`config.mk`:
```
export PLATFORM = ihp-sg13g2
export DESIGN_NAME = neuron_layer_sequencer
export DESIGN_NICKNAME = d
export VERILOG_FILES = /design/src/rtl/neuron_pkg.sv /design/src/rtl/neuron_layer_sequencer_eval.sv /design/src/rtl/neuron_layer_sequencer.sv
export SDC_FILE = /design/constraint.sdc
export NUM_CORES = 1
export LEC_CHECK = 0
export ABC_AREA = 0
export BUFFER_PORTS_ARGS = -buffer_cell sg13g2_buf_2
export CORE_AREA = 24 24 87 90
export CTS_CLUSTER_SIZE = 6
export DETAILED_ROUTE_END_ITERATION = 12
export DIE_AREA = 0 0 111 114
export GPL_TIMING_DRIVEN = 0
export PLACE_DENSITY = 0.58
export SLEW_MARGIN = 20
export SYNTH_ARGS = -nofsm -noshare
export SYNTH_HDL_FRONTEND = slang
export SYNTH_SLANG_ARGS = --single-unit
export TNS_END_PERCENT = 30
```
`constraint.sdc`:
```
create_clock -name clk -period 1.1 [get_ports clk]
set_input_delay 0.11 -clock clk [delete_from_list [all_inputs] [get_ports clk]]
set_output_delay 0.11 -clock clk [all_outputs]
set_load 0.01 [all_outputs]
```
`src/rtl/neuron_pkg.sv`:
```
// neuron_pkg: FSM state type, width helpers and default sizing shared by the
// neuron layer sequencer and its evaluator.
package neuron_pkg;

  typedef enum logic [1:0] {
    IDLE = 2'd0,
    EVAL = 2'd1,
    DONE = 2'd2
  } state_t;

  localparam int DEF_NEURONS     = 4;
  localparam int DEF_CONNECTIONS = 2;
  localparam int DEF_THRESHOLD   = DEF_CONNECTIONS / 2;
  localparam int DEF_LAYERS      = 2;

  // Index counters cover 0..n-1 but never collapse to zero width.
  function automatic int cnt_width(input int n);
    return (n < 2) ? 1 : $clog2(n);
  endfunction

  function automatic int pop_width(input int c);
    return $clog2(c + 1);
  endfunction

  localparam int IDX_W = cnt_width(DEF_NEURONS);
  localparam int LAY_W = cnt_width(DEF_LAYERS);
  localparam int POP_W = pop_width(DEF_CONNECTIONS);

endpackage

```
`src/rtl/neuron_layer_sequencer_eval.sv`:
```
// neuron_eval: combinational threshold neuron; fires when fewer than THRESHOLD
// of its CONNECTIONS inputs are set, and stays at 0 when disabled.
module neuron_eval
  import neuron_pkg::*;
#(
  parameter int CONNECTIONS = DEF_CONNECTIONS,
  parameter int THRESHOLD   = CONNECTIONS / 2
) (
  input  logic                   enable,
  input  logic [CONNECTIONS-1:0] in,
  output logic                   out
);

  localparam int PW = pop_width(CONNECTIONS);

  logic [PW-1:0] cnt;

  always_comb begin
    cnt = '0;
    for (int j = 0; j < CONNECTIONS; j++) cnt = cnt + PW'(in[j]);
  end

  assign out = enable && (cnt < PW'(THRESHOLD));

endmodule

```
`src/rtl/neuron_layer_sequencer.sv`:
```
// neuron_layer_sequencer: time-multiplexes one neuron_eval over a ring-wired
// layer, one neuron per clock, for LAYERS passes. NEURON_SEQ_MASK_EN adds a mask.
module neuron_layer_sequencer
  import neuron_pkg::*;
#(
  parameter int NEURONS     = DEF_NEURONS,
  parameter int CONNECTIONS = DEF_CONNECTIONS,
  parameter int THRESHOLD   = CONNECTIONS / 2,
  parameter int LAYERS      = DEF_LAYERS
) (
  input  logic               clk,
  input  logic               rst_n,
  input  logic               in_valid,
  output logic               in_ready,
  input  logic [NEURONS-1:0] in_vec,
`ifdef NEURON_SEQ_MASK_EN
  input  logic [NEURONS-1:0] neuron_mask,
`endif
  output logic               out_valid,
  input  logic               out_ready,
  output logic [NEURONS-1:0] out_vec,
  output logic               busy
);

  localparam int IW = cnt_width(NEURONS);
  localparam int LW = cnt_width(LAYERS);
  localparam logic [IW-1:0] IDX_LAST = IW'(NEURONS - 1);
  localparam logic [LW-1:0] LAY_LAST = LW'(LAYERS - 1);

  state_t                 state, state_nxt;
  logic [NEURONS-1:0]     cur_vec, nxt_vec, layer_vec;
  logic [IW-1:0]          idx;
  logic [LW-1:0]          lay;
  logic [CONNECTIONS-1:0] taps;
  logic                   enable, fire, accept, layer_end;

`ifdef NEURON_SEQ_MASK_EN
  logic [NEURONS-1:0] mask_q;
  assign enable = mask_q[idx];
`else
  assign enable = 1'b1;
`endif

  assign accept    = in_valid && in_ready;
  assign layer_end = (idx == IDX_LAST);

  // Ring tap selection: neuron idx reads cur_vec[(idx+j) mod NEURONS].
  always_comb begin
    logic [IW:0] pos;
    taps = '0;
    pos  = '0;
    for (int j = 0; j < CONNECTIONS; j++) begin
      pos = {1'b0, idx} + (IW+1)'(j);
      if (pos >= (IW+1)'(NEURONS)) pos = pos - (IW+1)'(NEURONS);
      taps[j] = cur_vec[pos[IW-1:0]];
    end
  end

  neuron_eval #(
    .CONNECTIONS (CONNECTIONS),
    .THRESHOLD   (THRESHOLD)
  ) u_eval (
    .enable (enable),
    .in     (taps),
    .out    (fire)
  );

  // The last neuron's result is not in nxt_vec yet, so merge it in directly.
  always_comb begin
    layer_vec      = nxt_vec;
    layer_vec[idx] = fire;
  end

  always_ff @(posedge clk or negedge rst_n) begin
    if (!rst_n) state <= IDLE;
    else        state <= state_nxt;
  end

  always_comb begin
    state_nxt = state;
    case (state)
      IDLE:    if (in_valid) state_nxt = EVAL;
      EVAL:    if (layer_end && (lay == LAY_LAST)) state_nxt = DONE;
      DONE:    if (out_ready) state_nxt = IDLE;
      default: state_nxt = IDLE;
    endcase
  end

  always_comb begin
    in_ready  = (state == IDLE);
    busy      = (state == EVAL);
    out_valid = (state == DONE);
    out_vec   = (state == DONE) ? cur_vec : '0;
  end

  always_ff @(posedge clk or negedge rst_n) begin
    if (!rst_n) begin
      cur_vec <= '0;
      nxt_vec <= '0;
      idx     <= '0;
      lay     <= '0;
`ifdef NEURON_SEQ_MASK_EN
      mask_q  <= '0;
`endif
    end else if (accept) begin
      cur_vec <= in_vec;
      idx     <= '0;
      lay     <= '0;
`ifdef NEURON_SEQ_MASK_EN
      mask_q  <= neuron_mask;
`endif
    end else if (state == EVAL) begin
      nxt_vec[idx] <= fire;
      if (layer_end) begin
        cur_vec <= layer_vec;
        idx     <= '0;
        if (lay != LAY_LAST) lay <= lay + 1'b1;
      end else begin
        idx <= idx + 1'b1;
      end
    end
  end

endmodule

```
---- Word-level counts from Yosys, hierarchy flattened ----
Cells that the tools add are included.
Widths: inputs -> output; s select.
word-level totals
  register bits ........................... 13
  bits in latches ......................... 0
  RAM bits ................................ 0
  ROM bits ................................ 0
  input bits .............................. 8
  output and inout port bits .............. 7
  word-level logic and storage cells ...... 58
  memories kept ........................... 0
operators by class
  $add $sub $neg .......................... 6
  multiply operators ...................... 0
  div/mod/pow operators ................... 0
  magnitude comparators ................... 7
  eq/ne operators ......................... 6
  shifts and indexed selects .............. 0
  mux-type cells .......................... 24
  bitwise gates (word level) .............. 1
  reductions and logical operators ........ 9
operators with widths
  operator             count
  $mux 2               8
  $mux 4               4
  $lt 2x3->1 const B   3
  $mux 1               7
  $pmux 2 s3           1
  $bmux 1 s2           2
  $bwmux 4             1
  $eq 2x2->1 const B   2
  $ne 2x1->1 const B   2
  $reduce_and 2->1     2
  $reduce_bool 2->1    2
  $sub 2x1->2 const B  2
  $add 2x1->3 const B  1
  $ge 2x3->1 const B   1
  $ge 3x3->1 const B   1
  $logic_and 1x1->1    3
  $reduce_and 3->1     1
  $add 1x1->2          1
  $add 2x1->2 const B  1
  $demux 1 s2          1
  $eq 2x1->1 const B   1
  $ge 2x1->1 const B   1
  $logic_not 2->1      1
  $lt 2x1->1 const B   1
  other kinds (3)      3

---- Longest topological paths before layout ----
Gate-level depths: netlist of run 1.
  depth after elaboration ................. 11
  mapped depth ............................ 5
  depth with buffers taken out ............ 5

---- Cells and area by module ----
Synthesis of run 1 repeated with hierarchy kept, for this count alone.
unflattened totals
  cell total of the unflattened synthesis .. 62
  area, all modules ....................... 1161.1 sq um
by module, submodules not included
  module                  instances  cells each  area an instance (sq um)  seq. area each (sq um)
  neuron_layer_sequencer  1          60          1137.5                    587.9
  neuron_eval             1          2           23.6                      0.0

---- Least setup slack after synthesis of run 1 ----
Ideal clock, no wire load.
  kind .................................... reg-to-reg
  start point ............................. reg state[0]
  end point ............................... reg idx[1]
  setup time .............................. 0.119 ns
  arrival ................................. 0.680 ns
  data required time ...................... 0.981 ns
  slack ................................... 0.302 ns
  stages on the path, launching flop included .. 6
  buffers on the path ..................... 1
  cells stage by stage .................... dfrbpq_1 nor2_1 and2_1 buf_2 o21ai_1 a21o_1
between the ends
  longest elaborated chain between the ends .. 3
  elaborated cells between the ends (all ways) .. 5
RTL lines
  element                                      line                           text
  start, declared                              neuron_layer_sequencer.sv:30   state_t state, state_nxt;
  start signal, assigned                       neuron_layer_sequencer.sv:76   else state <= state_nxt;
  $logic_not 2->1 (*)                          neuron_layer_sequencer.sv:90   in_ready = (state == IDLE);
  net in_ready                                 neuron_layer_sequencer.sv:14   output logic in_ready,
  $logic_and 1x1->1 (*)                        neuron_layer_sequencer.sv:44   assign accept = in_valid && in_ready;
  $mux 2 or $reduce_bool 2->1 (tied branches)  -
  end signal, assigned                         neuron_layer_sequencer.sv:119  idx <= idx + 1'b1;
  end, declared                                neuron_layer_sequencer.sv:32   logic [IW-1:0] idx;
Mark *: on every way through the listed nets, which the timed path passes. The rest lies on a longest branch.
A chain may end at the register's enable or synchronous reset.

---- Worst setup path in the final report of run 1 ----
  start point ............................. reg state[1]
  end point ............................... out out_vec[0]
between the ends
  longest elaborated chain between the ends .. 2
RTL lines
  element        line                          text
  $eq 2x2->1     neuron_layer_sequencer.sv:93  out_vec = (state == DONE) ? cur_vec : '0;
  $mux 4         neuron_layer_sequencer.sv:93
  end, declared  neuron_layer_sequencer.sv:21  output logic [NEURONS-1:0] out_vec,
Every way passes these cells.

==> run summary, run 1 <==
Leakage -> 0.164 uW
Initial DRC count -> 65
Worst Hold Depth -> 3
Yosys top cell by area -> dfrbpq_1
Vias in the first global route -> 515
CTS Buffer Depth -> 2
Routability cong. -> 0.526
Crit-path max FO -> 6
DRT antenna net count -> 0
Mean post-synth cell area -> 17.3 sq um
Max-Cap Viols -> 0
Die footprint -> 12700 sq um
CP endpoint kind -> output port
Slew @ Worst Pin -> 0.226 ns
Metal4 GRT Util -> 0
RSZ-0062 raised after global routing -> no
# nets final -> 90
First-pass GRT wire length -> 3.43 mm
Reg2Reg Depth -> 4
Core area -> 3800 sq um
Fill cell count -> 267
CP peak stage delay -> 0.23 ns
I/O Pins -> 15
Initial antenna violation count -> 0
Yosys top cell area share -> 0.557
Inserted Diodes -> 0
Final min period -> 0.936 ns
Final setup viols -> 0
Largest cells by area after synthesis -> dfrbpq_1, nand2_1, and2_1, o21ai_1, a22oi_1
Root Buffer Master -> buf_2
H-Tree Depth -> 1
Die Width -> 111 um
PortBufs -> 14
Final slew viol count -> 0
Via Count -> 493
TAP cells -> 0
Share of cells above drive strength 1 -> 0.275
Largest net degree at the start of global routing -> 9
Resized cells post-CTS -> 0
Drt wl/cell -> 26.9 um
Flops & latches, synth -> 12
Pre-Repair DR Iteration Count -> 4
Cell row count -> 16
Final Skew -> 0.000346 ns
Pwr dens -> 1270 nW/um^2
Status -> completed
Final wirelength -> 2.15 mm
Critical path class -> reg2out
Final worst-path cycle share -> 0.851
Total Power -> 1560 uW
Worst Path Required -> 0.99 ns
Synth Cell Area -> 1060 sq um
Gr usage total -> 0.0254
Hold crit path type -> in2reg
GR Util Metal2 -> 0.0675
CP arrival -> 0.83 ns
Worst-Skew Late Latency -> 0.16 ns
Max-fanout violation count -> 0
Post-synthesis instance total -> 61
Gr busiest metal -> Metal2
Hold_buf cts -> 0
Synth Net Count -> 69
R2R Setup Slk -> 0.22 ns
Post-detail-place hpwl -> 1.73 mm
Setup TNS -> 0 ns
VDD IR max -> 4.96 mV
Post-CTS setup buffer count -> 0
Initial Utilization -> 0.278
Drc violations -> 0
Layout area overhead -> 16.0%
Synth warn -> 1
Worst Setup Start Kind -> register
GR Overflow Total -> 0
Metal3 Usage GRT -> 0.0381
Cts bufs inserted -> 3
DIE HEIGHT -> 114 um
CTS tree -> built
Hold Vio Cnt, Final -> 0
CP max-delay cell -> nor2b_1
Yosys cell types -> 21
Number of clock sinks -> 12
Fmax -> 1070 MHz
Clock transition at path regs -> 0.06 ns
Slew HR -> 0.910
Vias per cell -> 6.16
Sequential element share of the synthesized area -> 0.557
Cell breakdown of the critical path -> nor2b_1 > and2_1 > buf_2
==> logic make-up (layout without fill, tap and decap cells) <==
| kind of cell | count (synthesis) | after routing | share of synthesized area |
|---|---|---|---|
| AND/OR/NAND/NOR | 30 | 30 | 0.270 |
| AO/OA/AOI/OAI | 12 | 12 | 0.117 |
| flip-flops | 12 | 12 | 0.557 |
| buffers and inverters | 6 | 25 | 0.0395 |
| multiplexers | 1 | 1 | 0.0172 |
==> sequential cells by signal (all words and copies together) (netlist names) <==
register  flops
cur_vec       4
idx           2
lay           1
nxt_vec       3
state         2
==> power breakdown <==
group	switching (uW)	internal, uW	total [uW]
logic	251	194	445
registers	107	871	978
clock network	83.2	54.6	138
==> worst max-delay path: cells and delay by family (launching register included) <==
kind / cells / cell delay [ns]
flip-flops: 1 / 0.20
buffers and inverters: 1 / 0.09
AND/OR/NAND/NOR: 2 / 0.37
==> area by class of cell <==
class | count | area [sq um] | share of cell area
inverters | 5 | 32.7 | 0.0267
clock buffers | 3 | 27.2 | 0.0222
plain buffers | 1 | 9.07 | 0.00741
flip-flops and latches | 12 | 588 | 0.480
multi-input cells | 43 | 426 | 0.348
repair buffers | 16 | 142 | 0.116
==> through the flow <==
step	worst slack, ns	util	area [sq um]	instances	hold WS (ns)
2_1_floorplan	0.302	-	1060	61	0.206
3_3_place_gp	0.229	0.311	1180	75	0.274
3_5_place_dp	0.218	0.315	1200	77	0.289
4_1_cts	0.143	0.322	1220	80	0.106
5_1_grt	0.0662	0.322	1220	80	0.103
6_report	0.164	0.322	1220	80	0.113
==> routing by layer <==
layer	vias up	wire length (um)
Metal5	-	0
Metal4	0	7
Metal3	3	1030
Metal2	231	1120
Metal1	259	-
==> cell usage after synthesis (all sizes together) <==
library cell and n:
nor3 1, mux2 1, nand2 10, a21o 2, nand2b 1, and2 5
nor2 3, and3 1, nand3 4, nor2b 1, dfrbpq 12, o21ai 5
or4 2, a21oi 1, inv 5, nor4 1, or2 1, buf 1
a22oi 4
==> worst paths after layout <==
check	to	from
max in group asynchronous	cur_vec[2]	rst_n
min in group asynchronous	nxt_vec[2]	rst_n
min reg2reg	nxt_vec[2]	nxt_vec[2]
min	cur_vec[3]	in_vec[3]
max	out_vec[0]	state[1]
max reg2reg	cur_vec[1]	state[1]
==> placed cells by master, fill, tap and decap left out <==
| cell | instances |
|---|---|
| buf_2 | 18 |
| dfrbpq_1 | 12 |
| nand2_1 | 9 |
| and2_1 | 5 |
| o21ai_1 | 5 |
| inv_1 | 4 |
| a22oi_1 | 4 |
| nand3_1 | 4 |
| nor2_1 | 3 |
| or4_1 | 2 |
| a21o_1 | 2 |
| buf_1 | 2 |
| nor2b_1 | 1 |
| nand2b_2 | 1 |
| inv_4 | 1 |
| and3_1 | 1 |
| nor3_1 | 1 |
| mux2_1 | 1 |
| or2_1 | 1 |
| nand2_2 | 1 |
| nor4_2 | 1 |
| a21oi_1 | 1 |
(Power assumes the default switching activity.)
==> run 2, diff against run 1 <==
RECOVER_POWER = 50   (was not set)
==> run 2 against run 1 <==
  * Routed wire length unchanged
  * Setup slack worse by 0.00056 ns
  * Maximum frequency is essentially flat
  * Clock power about the same
  * Via count shrank 0.20%
  * Utilization fell by 0.095 points
==> run summary, run 2 (same netlist as run 1, synthesis figures left out) <==
Vias per cell -> 6.15
Status -> completed
DIE HEIGHT -> 114 um
Drt wl/cell -> 26.9 um
RSZ-0062 raised after global routing -> no
Slew @ Worst Pin -> 0.227 ns
WL Metal4 -> 7 um
Number of clock sinks -> 12
Largest registers -> cur_vec: 4 flops, nxt_vec: 3 flops
Hold Slack -> 0.113 ns
Vias in the first global route -> 515
Worst R2R Start -> state[1]
Hold_buf cts -> 0
Setup TNS -> 0 ns
Register Area -> 588 sq um
CP endpoint kind -> output port
I/O Pins -> 15
R2R Setup Slk -> 0.22 ns
CP max-delay cell -> nor2b_1
Slew HR -> 0.909
Crit-path max FO -> 6
Layout area overhead -> 15.6%
Largest net degree at the start of global routing -> 9
H-Tree Depth -> 1
Pre-Repair DR Iteration Count -> 4
Initial antenna violation count -> 0
Resized cells post-CTS -> 0
Routability cong. -> 0.526
Cts bufs inserted -> 3
GR Overflow Total -> 0
Drc violations -> 0
Clock transition at path regs -> 0.06 ns
Share of cells above drive strength 1 -> 0.250
Hold EP -> cur_vec[3]
PortBufs -> 14
Hold crit path type -> in2reg
CP peak stage delay -> 0.23 ns
First-pass GRT wire length -> 3.43 mm
Final Skew -> 0.000391 ns
Pre-CTS setup slack -> 0.218 ns
Pwr dens -> 1270 nW/um^2
Final core utilization -> 0.321
Fmax -> 1070 MHz
CP arrival -> 0.83 ns
Leakage -> 0.164 uW
Multi-input gate area -> 426 sq um
# nets final -> 90
CTS Buffer Depth -> 2
Top delay family on crit path -> simple AND/OR/NAND/NOR gates
VDD IR max -> 4.96 mV
Hold Vio Cnt, Final -> 0
Final worst-path cycle share -> 0.852
Top sig layer -> Metal4
Worst Hold Depth -> 3
Max reg flops -> 4
Post-detail-place hpwl -> 1.73 mm
Most common cell after layout, fill and taps aside -> buf_2
Final setup viols -> 0
Buf+Inv Stages, Crit Path -> 1
Worst Path Required -> 0.99 ns
Reg2Reg Depth -> 4
Reg-to-reg endpoint -> cur_vec[1]
Worst Setup Start Kind -> register
Critical path class -> reg2out
DRT antenna net count -> 0
Initial Utilization -> 0.278
TAP cells -> 0
Die footprint -> 12700 sq um
Initial DRC count -> 54
Most frequent cells in the layout -> buf_2, dfrbpq_1, nand2_1
Max-fanout violation count -> 0
Metal2 WL -> 1.12 mm
Hold Startpoint -> in_vec[3]
Gr usage total -> 0.0254
Post-CTS setup buffer count -> 0
Final wirelength -> 2.15 mm
Final min period -> 0.937 ns
Via Count -> 492
Worst-Skew Late Latency -> 0.16 ns
Cell breakdown of the critical path -> nor2b_1 > and2_1 > buf_2
Max-Cap Viols -> 0
Cell row count -> 16
Worst Slack Setup Final -> 0.163 ns
Core area -> 3800 sq um
Final slew viol count -> 0
Fill cell count -> 268
Inserted Diodes -> 0
Die Width -> 111 um
Root Buffer Master -> buf_2
Metal3 routed WL -> 1.02 mm
Largest register by flop count -> cur_vec
CTS tree -> built
[run 2: stage by stage]
| stage | power, uW | cell area, sq um | std cells |
|---|---|---|---|
| floorplan | 1280 | 1060 | 61 |
| global route | 1650 | 1220 | 80 |
| global placement | 1410 | 1180 | 75 |
| CTS | 1580 | 1220 | 80 |
| detailed placement | 1440 | 1200 | 77 |
| finish | 1560 | 1220 | 80 |
[run 2: how the worst max path moves through the flow]
stage	depth (start not counted)	start	end
2_1_floorplan	5	state[0]	idx[1]
3_3_place_gp	3	state[1]	nxt_vec[1]
3_5_place_dp	3	state[1]	nxt_vec[1]
4_1_cts	3	state[1]	out_vec[1]
5_1_grt	3	state[1]	out_vec[1]
6_report	3	state[1]	out_vec[1]
[run 2: where the power goes]
part / switching [uW] / internal [uW]
registers: 107 / 871
clock network: 83.2 / 54.6
logic: 250 / 190
[run 2: final cells by class]
cell class / count / area share
Buffer: 1 / 0.00743
Clock buffer: 3 / 0.0223
Inverter: 5 / 0.0267
Multi-Input combinational cell: 43 / 0.349
Sequential cell: 12 / 0.481
Timing Repair Buffer: 16 / 0.113
[run 2: worst min-delay path, stage by stage]
cell     delay [ns]
buf_2          0.06
nand2_1        0.03
o21ai_1        0.05
[run 2: layer usage]
layer / vias up / GRT usage
Metal4: 0 / 0
Metal5: - / 0
Metal2: 231 / 0.0675
Metal3: 3 / 0.0381
Metal1: 258 / -
==> run 3, diff against run 2 <==
CELL_PAD_IN_SITES_DETAIL_PLACEMENT = 0   (was not set)
CELL_PAD_IN_SITES_GLOBAL_PLACEMENT = 1   (was not set)
PLACE_DENSITY = 0.67   (was 0.58)
==> run 3 against run 2 <==
  * Die area stayed put
  * Critical path type unchanged
  * Largest cell class unchanged
  * Via count is 4.9% lower
  * Total power is 0.95% lower
  * Sequential power is 0.5% higher
==> run summary, run 3 (same netlist as run 1, synthesis figures left out) <==
Status -> completed
Clock transition at path regs -> 0.07 ns
Die Width -> 111 um
CTS Buffer Depth -> 2
Initial antenna violation count -> 0
Vias per cell -> 5.85
Fill cell count -> 262
Multi-input gate area -> 426 sq um
R2R Setup Slk -> 0.24 ns
Hold Slack -> 0.0998 ns
VDD IR max -> 5.11 mV
Largest register by flop count -> cur_vec
Register Area -> 588 sq um
Core area -> 3800 sq um
CP endpoint kind -> output port
Drt wl/cell -> 24.9 um
H-Tree Depth -> 1
Largest registers -> cur_vec: 4 flops, nxt_vec: 3 flops
Share of cells above drive strength 1 -> 0.250
TAP cells -> 0
Cell row count -> 16
Routability cong. -> 0.522
Pre-CTS setup slack -> 0.253 ns
DRT antenna net count -> 0
Hold Vio Cnt, Final -> 0
Max-fanout violation count -> 0
First-pass GRT wire length -> 3.00 mm
Worst Slack Setup Final -> 0.185 ns
Gr usage total -> 0.0231
Max reg flops -> 4
Most frequent cells in the layout -> buf_2, dfrbpq_1, nand2_1
PortBufs -> 14
Post-CTS setup buffer count -> 0
Crit-path max FO -> 6
Pwr dens -> 1260 nW/um^2
Inserted Diodes -> 0
Reg-to-reg endpoint -> cur_vec[0]
RSZ-0062 raised after global routing -> no
Fmax -> 1090 MHz
Reg2Reg Depth -> 4
Resized cells post-CTS -> 0
Slew @ Worst Pin -> 0.233 ns
Worst-Skew Late Latency -> 0.16 ns
Worst Setup SP -> state[1]
Hold_buf cts -> 0
Pre-Repair DR Iteration Count -> 4
Final wirelength -> 1.99 mm
I/O Pins -> 15
Initial Utilization -> 0.278
# nets final -> 90
Hold crit path type -> in2reg
Area post-placement -> 1200 sq um
Worst Path Required -> 0.99 ns
Setup TNS -> 0 ns
Drc violations -> 0
Final slew viol count -> 0
Leakage -> 0.165 uW
Largest net degree at the start of global routing -> 9
Max-Cap Viols -> 0
Final Skew -> 0.00197 ns
Post-detail-place hpwl -> 1.66 mm
Via Count -> 468
GR Overflow Total -> 0
Critical Path End -> out_vec[3]
Worst Setup Start Kind -> register
Root Buffer Master -> buf_2
Final setup viols -> 0
Final worst-path cycle share -> 0.832
Slew HR -> 0.907
CTS tree -> built
DIE HEIGHT -> 114 um
Worst R2R Start -> state[1]
Cts bufs inserted -> 3
Final min period -> 0.915 ns
Most common cell after layout, fill and taps aside -> buf_2
Vias in the first global route -> 484
Number of clock sinks -> 12
Final core utilization -> 0.321
CP arrival -> 0.81 ns
Finished Cell Area -> 1220 sq um
Initial DRC count -> 12
Die footprint -> 12700 sq um
Layout area overhead -> 15.6%
Critical path class -> reg2out
[run 3: cell counts in the layout (fill, tap and decap cells not counted)]
No cell type changed its count.
[run 3: cell type report]
type                    instances  share of cell area
multi-input cells              43               0.349
flip-flops and latches         12               0.481
clock buffers                   3              0.0223
plain buffers                   1             0.00743
repair buffers                 16               0.113
inverters                       5              0.0267
[run 3: where the power goes]
part / internal [uW] / switching (uW)
clock network: 54.6 / 83.5
registers: 871 / 112
logic: 190 / 230
[run 3: routing by layer]
metal | routed length (um) | global-route usage | vias to the layer above
Metal1 | - | - | 258
Metal2 | 957 | 0.0548 | 202
Metal3 | 990 | 0.0395 | 8
Metal4 | 41 | 0 | 0
Metal5 | 0 | 0 | -
[run 3: worst max-delay path, stage by stage (launching register included)]
cell,delay (ns)
dfrbpq_1,0.20
nor2b_1,0.22
and2_1,0.14
buf_2,0.08
[run 3: how the worst min path moves through the flow]
stage	startpoint	cells past startpoint	endpoint	slack, ns
2_1_floorplan	rst_n	0	cur_vec[0]	0.21
3_3_place_gp	in_vec[3]	3	cur_vec[3]	0.27
3_5_place_dp	in_vec[3]	3	cur_vec[3]	0.28
4_1_cts	in_vec[3]	3	cur_vec[3]	0.09
5_1_grt	in_vec[3]	3	cur_vec[3]	0.08
6_report	in_vec[3]	3	cur_vec[3]	0.1
[run 3: stage by stage]
stage,instances,power [uW]
after global routing,80,1650
after detailed placement,77,1430
after floorplan,61,1280
after CTS,80,1560
final,80,1540
after global placement,75,1420
